**config.mk**
```make
export PLATFORM = ihp-sg13g2
export DESIGN_NAME = bit_serializer
export DESIGN_NICKNAME = d
export VERILOG_FILES = /design/src/rtl/seq_pkg.sv /design/src/rtl/bit_serializer.sv
export SDC_FILE = /design/constraint.sdc
export NUM_CORES = 1
export LEC_CHECK = 0
export BUFFER_PORTS_ARGS = -buffer_cell sg13g2_buf_2
export CAP_MARGIN = 10
export CORE_AREA = 18 18 81 84
export DETAILED_ROUTE_END_ITERATION = 16
export DIE_AREA = 0 0 99 102
export PLACE_DENSITY_LB_ADDON = 0.05
export SETUP_SLACK_MARGIN = 0.1
export SLEW_MARGIN = 5
export SYNTH_ARGS = -nofsm -noshare
export SYNTH_HDL_FRONTEND = slang
export SYNTH_SLANG_ARGS = --single-unit
```
**constraint.sdc**
```tcl
create_clock -name clk -period 1.35 [get_ports clk]
set_clock_uncertainty 0.2 [all_clocks]
set_input_delay 0.0675 -clock clk [delete_from_list [all_inputs] [get_ports clk]]
set_output_delay 0.0675 -clock clk [all_outputs]
set_load 0.01 [all_outputs]
```
**src/rtl/seq_pkg.sv**
```systemverilog
// Types and constants shared by bit_serializer and sequence_detector.
package seq_pkg;

    typedef enum logic {
        IDLE  = 1'b0,
        SHIFT = 1'b1
    } ser_state_t;

    localparam logic SEQ_IDLE_LEVEL = 1'b0;

endpackage

```
**src/rtl/bit_serializer.sv**
```systemverilog
// Parallel-to-serial feeder: one word per WIDTH cycles, gapless back-to-back streaming.
// Optional word_done last-bit pulse is enabled by defining SERIALIZER_DONE_EN.
module bit_serializer
    import seq_pkg::*;
#(
    parameter int unsigned WIDTH      = 8,
    parameter bit          MSB_FIRST  = 1'b1,
    parameter logic        IDLE_LEVEL = SEQ_IDLE_LEVEL
) (
    input  logic             clk,
    input  logic             reset_n,
    input  logic             clear,
    input  logic [WIDTH-1:0] word_in,
    input  logic             word_valid,
    output logic             word_ready,
    output logic             out_bit,
    output logic             out_valid
`ifdef SERIALIZER_DONE_EN
    ,
    output logic             word_done
`endif
);

    localparam int unsigned CNT_W = $clog2(WIDTH);

    ser_state_t       state_q, state_d;
    logic [WIDTH-1:0] shift_q, shift_d;
    logic [CNT_W-1:0] bit_cnt_q, bit_cnt_d;
    logic             out_bit_q, out_bit_d;
    logic             out_valid_q, out_valid_d;
    logic             accept;
    logic             last_bit;

    assign last_bit   = (bit_cnt_q == '0);
    assign word_ready = !clear && ((state_q == IDLE) || last_bit);
    assign accept     = word_valid && word_ready;
    assign out_bit    = out_bit_q;
    assign out_valid  = out_valid_q;

    always_comb begin
        state_d     = state_q;
        shift_d     = shift_q;
        bit_cnt_d   = bit_cnt_q;
        out_bit_d   = out_bit_q;
        out_valid_d = out_valid_q;

        if (clear) begin
            state_d     = IDLE;
            shift_d     = '0;
            bit_cnt_d   = '0;
            out_bit_d   = IDLE_LEVEL;
            out_valid_d = 1'b0;
        end else if (accept) begin
            // The first bit goes straight to the output register; the shift
            // register keeps the whole word and advances from here.
            state_d     = SHIFT;
            shift_d     = word_in;
            bit_cnt_d   = CNT_W'(WIDTH - 1);
            out_bit_d   = MSB_FIRST ? word_in[WIDTH-1] : word_in[0];
            out_valid_d = 1'b1;
        end else if (state_q == SHIFT) begin
            if (last_bit) begin
                state_d     = IDLE;
                shift_d     = '0;
                out_bit_d   = IDLE_LEVEL;
                out_valid_d = 1'b0;
            end else begin
                bit_cnt_d = bit_cnt_q - CNT_W'(1);
                if (MSB_FIRST) begin
                    shift_d   = {shift_q[WIDTH-2:0], 1'b0};
                    out_bit_d = shift_q[WIDTH-2];
                end else begin
                    shift_d   = {1'b0, shift_q[WIDTH-1:1]};
                    out_bit_d = shift_q[1];
                end
            end
        end
    end

    always_ff @(posedge clk or negedge reset_n) begin
        if (!reset_n) begin
            state_q     <= IDLE;
            shift_q     <= '0;
            bit_cnt_q   <= '0;
            out_bit_q   <= IDLE_LEVEL;
            out_valid_q <= 1'b0;
        end else begin
            state_q     <= state_d;
            shift_q     <= shift_d;
            bit_cnt_q   <= bit_cnt_d;
            out_bit_q   <= out_bit_d;
            out_valid_q <= out_valid_d;
        end
    end

`ifdef SERIALIZER_DONE_EN
    logic word_done_q, word_done_d;

    // Counter at 1 means the next cycle carries the last bit; no accept can
    // happen at that edge because word_ready is low.
    assign word_done_d = !clear && (state_q == SHIFT) && (bit_cnt_q == CNT_W'(1));
    assign word_done   = word_done_q;

    always_ff @(posedge clk or negedge reset_n) begin
        if (!reset_n) begin
            word_done_q <= 1'b0;
        end else begin
            word_done_q <= word_done_d;
        end
    end
`endif

endmodule

```
==> impl_metrics.json, run 1 <==
{
  "antenna_found_initial": 0,
  "hp-start": "out_bit$_DFFE_PN0P_",
  "clock_latency_ns": 0.18,
  "layout.nets": 124,
  "portBuffers": 14,
  "syn-cell-area_sq_mm": 0.00124,
  "die_w_um": 99,
  "synth_top_area_cell": "dfrbpq_1",
  "grt_first_pass_wirelength_mm": 3.95,
  "ios": 15,
  "clockRootBuffer": "buf_2",
  "ys_top_cells_by_area": "dfrbpq_1 51%, a21oi_1 8.0%, a22oi_1 6.1%",
  "grt_max_degree": 9,
  "clockPowerShare_pct": 15.7,
  "synth_seq_cells": 13,
  "crit_slowest_cell": "dlygate4sd3_1",
  "p_leak_uw": 0.157,
  "routabilityCongestion": 0.454,
  "clock.fmax_ghz": 0.855,
  "switching_share_pct": 19.4,
  "worst_slew_pin_slew_ns": 0.199,
  "min_delay_path_depth": 2,
  "die_h_um": 102,
  "coreArea_sq_mm": 0.00401,
  "crit_chain": "dlygate4sd3_1 > buf_2 > buf_8 > inv_1 > nor2_2 > nand3_1 > a22oi_1",
  "dr.pass1.iters": 4,
  "slew_headroom_pct": 92.1,
  "vias_per_cell": 5.77,
  "setup_slack_ns": 0.180,
  "crit_type": "primary input to register",
  "dp_slack_ns": 0.101,
  "antenna_left": 0,
  "p_sw_uw": 164,
  "cp-start-kind": "primary input",
  "setup_tns_ns": 0,
  "start_util_pct": 31.0,
  "path_max_fanout": 7,
  "wl_mm": 2.45,
  "dieArea_sq_mm": 0.0101,
  "peakVddDrop_v": 0.00461,
  "finalHoldViolations": 0,
  "multi_input_area_sq_um": 495,
  "taps": 0,
  "syn_nets": 85,
  "arrival_ns": 1.02,
  "critPathCaptureType": "register",
  "r2r-start": "bit_cnt_q[1]$_DFFE_PN0P_",
  "ys_seq_area_share_pct": 51.3,
  "first_iter_violations": 20,
  "netlist.area_leader.share_pct": 51.3,
  "slowest_delay_ns": 0.34,
  "seq_power_share_pct": 68.5,
  "slew_viol_final": 0,
  "cts_tree": "done",
  "cts-buffers-inserted": 3,
  "powerDensity_mw_per_mm2": 513,
  "syn_to_final_growth_pct": 32.4,
  "dr_total_vias": 640,
  "crit_start": "word_valid",
  "drv_fanout": 0,
  "drive_gt1_share_pct": 24.3,
  "wl_per_cell_um": 22.1,
  "power.internal_uw": 680,
  "clk_pin_slew_ns": 0.08,
  "ys_types": 19,
  "reg2reg_depth": 5,
  "dpl.hpwl_mm": 1.80,
  "ctsLongestPathBuffers": 2,
  "layout_min_cycle_time_ns": 1.17,
  "status": "finished, final reports clean",
  "crit_required_ns": 1.20,
  "fill_cells": 257,
  "grt_pass1_vias": 666,
  "hold_class": "register to register",
  "regArea_sq_um": 637,
  "clock-sinks": 13,
  "yosysWarnings": 1,
  "setup_viol": 0,
  "comb_power_share_pct": 15.9,
  "synthCells": 73,
  "drv_cap": 0,
  "finalCritPeriodShare_pct": 86.6,
  "cts_max_level": 1,
  "rows": 17,
  "grtUsageTotal_pct": 3.60,
  "rsz0062_at_grt": "yes",
  "antenna_cells": 0,
  "grt_overflow_total": 0,
  "syn_area_per_cell_sq_um": 17.0,
  "drc": 0
}
==> cell families (layout without fill, tap and decap cells) <==
kind of cell	Yosys count	after routing	share of synthesized area [%]
buf+inv	12	50	8.91
xor+xnor	1	1	1.17
flops	13	13	51.3
simple gates	21	21	17.1
compound gates	25	25	20.1
mux	1	1	1.46
==> repair_timing <==
action / in CTS / in global routing
resized for setup: 0 / 3
pin swaps: 1 / 5
endpoints found under the hold margin: 19 / 0
setup buffers: 1 / 6
hold buffers: 11 / 0
endpoints found under the setup margin: 6 / 8
==> sequential cells by signal, indices dropped and copies added, names as in the netlist <==
| register | flops |
|---|---|
| bit_cnt_q | 3 |
| shift_q | 7 |
| state_q | 1 |
| out_bit | 1 |
| out_valid | 1 |
==> cells in the mapped netlist, drive strengths merged <==
library cell,count
dfrbpq,13
a21oi,11
inv,9
nand3,8
a22oi,7
o21ai,5
buf,3
nor2,3
nor3,3
a221oi,2
nand2,2
nand2b,2
nor2b,2
and2,1
mux2,1
xor2,1
==> routing by layer <==
metal | wire length (um) | share of wire (%) | vias up | global-route usage, %
Metal1 | - | - | 346 | -
Metal2 | 1400 | 57 | 286 | 9.36
Metal3 | 1040 | 42 | 8 | 5.43
Metal4 | 12 | 0.49 | 0 | 0
Metal5 | 0 | 0 | - | 0
==> area by class of cell <==
| cell class | instances | share of cell area, % |
|---|---|---|
| timing repair buffer | 37 | 26.2 |
| multi-input combinational | 48 | 30.1 |
| inverter | 9 | 2.98 |
| clock buffer | 3 | 1.65 |
| sequential | 13 | 38.7 |
| clock inverter | 1 | 0.331 |
==> final timing paths <==
check | to | slack [ns]
worst max register to register | shift_q[2]$_DFFE_PN0P_ | 0.21
worst min register to register | out_bit$_DFFE_PN0P_ | 0.11
worst min-delay path | out_bit$_DFFE_PN0P_ | 0.11
min in group asynchronous | shift_q[0]$_DFFE_PN0P_ | 0.31
max in group asynchronous | bit_cnt_q[0]$_DFFE_PN0P_ | 0.38
worst max-delay path | shift_q[2]$_DFFE_PN0P_ | 0.18
==> critical path, delay by kind of cell <==
family | cells | cell delay, ns
buf+inv | 4 | 0.60
simple gates | 2 | 0.25
compound gates | 1 | 0.09
==> placed cells by master, fill, tap and decap left out <==
| cell | Yosys | routed |
|---|---|---|
| nor2_2 | 1 | 1 |
| mux2_1 | 1 | 1 |
| nand3_1 | 8 | 8 |
| nand2b_2 | 1 | 1 |
| dfrbpq_1 | 13 | 13 |
| nor2b_1 | 2 | 2 |
| inv_1 | 9 | 10 |
| nand2b_1 | 1 | 1 |
| buf_2 | 0 | 20 |
| nor2_1 | 2 | 2 |
| and2_1 | 1 | 1 |
| a22oi_1 | 7 | 7 |
| nand2_1 | 2 | 2 |
| a21oi_1 | 11 | 11 |
| buf_1 | 0 | 7 |
| xor2_1 | 1 | 1 |
| nor3_2 | 3 | 3 |
| a221oi_1 | 2 | 2 |
| o21ai_1 | 5 | 5 |
| dlygate4sd3_1 | 0 | 11 |
| buf_8 | 2 | 2 |
==> power groups by stage <==
stage | combinational [uW] | sequential (uW) | clock [uW]
after floorplan | 68.0 | 586 | 0
after global placement | 101 | 589 | 0
after detailed placement | 102 | 589 | 0
after CTS | 124 | 577 | 136
after global routing | 150 | 578 | 153
final | 134 | 578 | 132
==> stage by stage <==
| stage | power [uW] | cells | utilization, % | hold WS (ns) | instance area, sq um |
|---|---|---|---|---|---|
| 6_report | 844 | 111 | 41.0 | 0.109 | 1650 |
| 5_1_grt | 882 | 111 | 41.0 | 0.136 | 1650 |
| 4_1_cts | 837 | 105 | 39.1 | 0.112 | 1570 |
| 3_5_place_dp | 690 | 89 | 33.6 | 0.0476 | 1350 |
| 3_3_place_gp | 689 | 89 | 33.6 | 0.0445 | 1350 |
| 2_1_floorplan | 654 | 73 | - | -0.0798 | 1240 |
Power figures use the tool's default switching activity.
==> run 2: changes to the inputs <==
--- a/config.mk
+++ b/config.mk
@@ -10,7 +10,7 @@
 export CORE_AREA = 18 18 81 84
 export DETAILED_ROUTE_END_ITERATION = 16
 export DIE_AREA = 0 0 99 102
-export PLACE_DENSITY_LB_ADDON = 0.05
+export PLACE_DENSITY = 0.51
 export SETUP_SLACK_MARGIN = 0.1
 export SLEW_MARGIN = 5
 export SYNTH_ARGS = -nofsm -noshare
==> constraint.sdc (replaced) <==
create_clock -name clk -period 1.1 [get_ports clk]
set_clock_uncertainty 0.2 [all_clocks]
set_input_delay 0.055 -clock clk [delete_from_list [all_inputs] [get_ports clk]]
set_output_delay 0.055 -clock clk [all_outputs]
set_load 0.01 [all_outputs]
==> impl_metrics.json, run 2 (same netlist as run 1, synthesis figures left out) <==
{
  "rows": 17,
  "ios": 15,
  "crit_required_ns": 0.84,
  "clk_pin_slew_ns": 0.08,
  "dieArea_sq_mm": 0.0101,
  "power_uw": 1050,
  "cts_max_level": 1,
  "rsz0062_at_grt": "yes",
  "grtUsageTotal_pct": 3.75,
  "cts-buffers-inserted": 3,
  "placed_cells": 92,
  "grt_overflow_total": 0,
  "setup_viol": 0,
  "antenna_left": 0,
  "layout_min_cycle_time_ns": 1.09,
  "final_cells": 115,
  "critPathCaptureType": "primary output",
  "final_area_sq_mm": 0.00169,
  "slew_viol_final": 0,
  "syn_to_final_growth_pct": 36.1,
  "dr_total_vias": 654,
  "coreArea_sq_mm": 0.00401,
  "wl_mm": 2.45,
  "worst_slew_pin_slew_ns": 0.147,
  "arrival_ns": 0.83,
  "multi_input_area_sq_um": 495,
  "routabilityCongestion": 0.473,
  "drive_gt1_share_pct": 27.0,
  "powerDensity_mw_per_mm2": 621,
  "clock_latency_ns": 0.18,
  "die_h_um": 102,
  "setup_slack_ns": 0.0144,
  "regArea_sq_um": 642,
  "clock.fmax_ghz": 0.921,
  "cp-start-kind": "register",
  "status": "finished with violations",
  "portBuffers": 14,
  "vias_per_cell": 5.69,
  "finalCritPeriodShare_pct": 98.7,
  "fin_hold_ws_ns": -0.0114,
  "taps": 0,
  "cts_tree": "done",
  "antenna_cells": 0,
  "largest_reg_flops": 7,
  "dpl_cell_area_sq_mm": 0.00137,
  "p_leak_uw": 0.155,
  "drv_fanout": 0,
  "dpl.hpwl_mm": 1.74,
  "drv_cap": 0,
  "die_w_um": 99,
  "layout_common_cells": "21 x buf_2, 12 x dlygate4sd3_1, 11 x a21oi_1, 10 x inv_1, 10 x dfrbpq_1",
  "first_iter_violations": 57,
  "drc": 0,
  "crit_type": "register to primary output",
  "dr.pass1.iters": 3,
  "antenna_found_initial": 0,
  "ctsLongestPathBuffers": 2,
  "clock-sinks": 13,
  "layout.nets": 128,
  "dp_slack_ns": 0.0844,
  "peakVddDrop_v": 0.00392,
  "finalHoldViolations": 5,
  "slew_headroom_pct": 94.1,
  "violations": "negative hold slack",
  "grt_pass1_vias": 737,
  "grt_max_degree": 9,
  "path_max_fanout": 2,
  "clockRootBuffer": "buf_2",
  "largest-register": "shift_q",
  "fill_cells": 253,
  "grt_first_pass_wirelength_mm": 4.25,
  "reg_top3": "shift_q (7), bit_cnt_q (3)",
  "start_util_pct": 31.0,
  "wl_per_cell_um": 21.3,
  "hold_class": "primary input to register",
  "final_common_cell": "buf_2"
}
## run 2: changes by cell type in the layout (fill, tap and decap cells not counted)
cell | previous run | this run
dlygate4sd3_1 | 11 | 12
buf_1 | 7 | 9
buf_2 | 20 | 21
dfrbpq_2 | 0 | 3
dfrbpq_1 | 13 | 10
## run 2: final timing paths
kind / to / from / slack (ns) / cells after the start
setup / recovery: word_ready / bit_cnt_q[1]$_DFFE_PN0P_ / 0.01 / 5
hold / removal: shift_q[3]$_DFFE_PN0P_ / clear / -0.01 / 4
setup reg to reg: shift_q[1]$_DFFE_PN0P_ / bit_cnt_q[1]$_DFFE_PN0P_ / 0.03 / 6
hold reg to reg: out_bit$_DFFE_PN0P_ / out_bit$_DFFE_PN0P_ / 0.11 / 2
max in group asynchronous: shift_q[6]$_DFFE_PN0P_ / reset_n / 0.22 / 3
min in group asynchronous: bit_cnt_q[0]$_DFFE_PN0P_ / reset_n / 0.27 / 2
## run 2: layout make-up
type / instances / area share (%)
repair buffers: 41 / 27.9
inverters: 9 / 2.90
clock inverters: 1 / 0.322
clock buffers: 3 / 1.61
flip-flops and latches: 13 / 38.0
multi-input cells: 48 / 29.3
## run 2: timing repair
item | CTS | global route
pin swaps | 8 | 4
endpoints found under the setup margin | 10 | 11
gates resized for setup | 6 | 1
setup buffers | 6 | 1
hold buffers | 12 | 0
hold endpoints to repair | 19 | 0
## run 2: per-layer routing
layer	track usage, %	vias up	wire [um]
Metal1	-	353	-
Metal2	8.65	297	1230
Metal3	6.54	4	1210
Metal4	0	0	3
Metal5	0	-	0
## run 2: worst max-delay path, cell delays in order, from the launching register on
cell,delay [ns]
dfrbpq_2,0.21
nor3_2,0.10
nand2b_2,0.11
buf_2,0.08
and2_1,0.08
buf_2,0.08
## run 2: power by group
group,total (uW),internal [uW],switching [uW]
clock network,158,57.8,100
logic,182,99.9,82.3
registers,709,691,18.3
## run 2: per-stage QoR
stage                     util [%]  TNS [ns]
final                         42.2         0
after global routing          42.2    -0.368
after CTS                     41.9  -0.00123
after detailed placement      34.2         0
after global placement        34.2         0
after floorplan                  -         0
==> run 3: changes to the inputs <==
--- a/config.mk
+++ b/config.mk
@@ -11,6 +11,7 @@
 export DETAILED_ROUTE_END_ITERATION = 16
 export DIE_AREA = 0 0 99 102
 export PLACE_DENSITY = 0.51
+export RECOVER_POWER = 25
 export SETUP_SLACK_MARGIN = 0.1
 export SLEW_MARGIN = 5
 export SYNTH_ARGS = -nofsm -noshare
==> impl_metrics.json, run 3 (same netlist as run 1, synthesis figures left out) <==
{
  "status": "finished with violations",
  "violations": "negative hold slack",
  "regArea_sq_um": 642,
  "wl_mm": 2.44,
  "cp-start-kind": "register",
  "cts_tree": "done",
  "antenna_found_initial": 0,
  "layout_min_cycle_time_ns": 1.09,
  "switching_share_pct": 19.2,
  "multi_input_area_sq_um": 495,
  "coreArea_sq_mm": 0.00401,
  "layout.nets": 128,
  "clockPowerShare_pct": 15.1,
  "wl_metal4_um": 3,
  "taps": 0,
  "dpl_cell_area_sq_mm": 0.00137,
  "power.internal_uw": 848,
  "finalCritPeriodShare_pct": 98.7,
  "routabilityCongestion": 0.473,
  "first_iter_violations": 57,
  "antenna_left": 0,
  "wl_per_cell_um": 21.2,
  "layout_common_cells": "20 x buf_2, 12 x dlygate4sd3_1, 11 x a21oi_1",
  "setup_slack_ns": 0.0144,
  "grt_pass1_vias": 737,
  "drv_fanout": 0,
  "grt_overflow_total": 0,
  "clockRootBuffer": "buf_2",
  "setup_tns_ns": 0,
  "critPathCaptureType": "primary output",
  "rows": 17,
  "crit_required_ns": 0.84,
  "slew_headroom_pct": 92.1,
  "worst_slew_pin_slew_ns": 0.197,
  "arrival_ns": 0.83,
  "dieArea_sq_mm": 0.0101,
  "slew_viol_final": 0,
  "p_leak_uw": 0.155,
  "fin_hold_ws_ns": -0.0114,
  "die_h_um": 102,
  "antenna_cells": 0,
  "ctsLongestPathBuffers": 2,
  "wl_metal2_mm": 1.23,
  "rsz0062_at_grt": "yes",
  "final_common_cell": "buf_2",
  "drive_gt1_share_pct": 26.1,
  "crit_type": "register to primary output",
  "clock-sinks": 13,
  "ios": 15,
  "finalHoldViolations": 5,
  "vias_per_cell": 5.69,
  "syn_to_final_growth_pct": 35.9,
  "powerDensity_mw_per_mm2": 621,
  "setup_viol": 0,
  "clock.fmax_ghz": 0.921,
  "peakVddDrop_v": 0.00392,
  "dr.pass1.iters": 3,
  "dr.max_layer_used": "Metal4",
  "cts_max_level": 1,
  "start_util_pct": 31.0,
  "die_w_um": 99,
  "grt_max_degree": 9,
  "clk_pin_slew_ns": 0.08,
  "reg_top3": "shift_q (7), bit_cnt_q (3)",
  "cts-buffers-inserted": 3,
  "clock_latency_ns": 0.18,
  "dpl.hpwl_mm": 1.74,
  "seq_power_share_pct": 67.6,
  "largest-register": "shift_q",
  "final_area_sq_mm": 0.00169,
  "drv_cap": 0,
  "hold_class": "primary input to register",
  "grt_first_pass_wirelength_mm": 4.25,
  "final_core_util_pct": 42.1,
  "fill_cells": 254,
  "drc": 0,
  "grtUsageTotal_pct": 3.75,
  "comb_power_share_pct": 17.3,
  "dp_slack_ns": 0.0844,
  "dr_total_vias": 654,
  "path_max_fanout": 2,
  "portBuffers": 14,
  "p_sw_uw": 201,
  "metal3RoutedLength_mm": 1.21,
  "largest_reg_flops": 7
}
-- run 3: cell count changes in the layout (fill, tap and decap cells not counted) --
cell,change
buf_1,+1
buf_2,-1
-- run 3: worst paths after layout --
check	from	to	slack (ns)	cells after the start
max in group asynchronous	reset_n	shift_q[6]$_DFFE_PN0P_	0.14	3
hold / removal	clear	shift_q[3]$_DFFE_PN0P_	-0.01	4
min in group asynchronous	reset_n	bit_cnt_q[0]$_DFFE_PN0P_	0.35	2
setup reg to reg	bit_cnt_q[1]$_DFFE_PN0P_	shift_q[1]$_DFFE_PN0P_	0.03	6
setup / recovery	bit_cnt_q[1]$_DFFE_PN0P_	word_ready	0.01	5
hold reg to reg	out_bit$_DFFE_PN0P_	out_bit$_DFFE_PN0P_	0.11	2
-- run 3: critical path, stage by stage, from the launching register on --
cell and delay (ns):
dfrbpq_2 0.21, nor3_2 0.10, nand2b_2 0.11, buf_2 0.08, and2_1 0.08, buf_2 0.08
-- run 3: cell type report --
class / instances / area share (%)
Multi-Input combinational cell: 48 / 29.3
Sequential cell: 13 / 38.0
Clock inverter: 1 / 0.322
Timing Repair Buffer: 41 / 27.8
Clock buffer: 3 / 1.61
Inverter: 9 / 2.90
-- run 3: power groups by stage --
stage / logic (uW) / clock network, uW / registers, uW
2_1_floorplan: 83.4 / 0 / 721
3_3_place_gp: 128 / 0 / 723
3_5_place_dp: 128 / 0 / 723
4_1_cts: 178 / 166 / 708
5_1_grt: 202 / 183 / 709
6_report: 182 / 158 / 709
-- run 3: per-layer routing --
metal   up-vias  GRT usage, %
Metal5        -             0
Metal4        0             0
Metal3        4          6.54
Metal2      297          8.65
Metal1      353             -
-- run 3: through the flow --
stage                     total power (uW)  cells
after floorplan                        805     73
after global placement                 850     92
after detailed placement               851     92
after CTS                             1050    114
after global routing                  1090    115
final                                 1050    115
-- run 3: what timing repair did --
action | 4_1_cts | 5_1_grt
gates cloned | 0 | 0
hold buffers | 12 | 0
endpoints found under the setup margin | 10 | 11
gates resized for setup | 6 | 1
setup buffers | 6 | 1
endpoints found under the hold margin | 19 | 0
pin swaps | 8 | 4
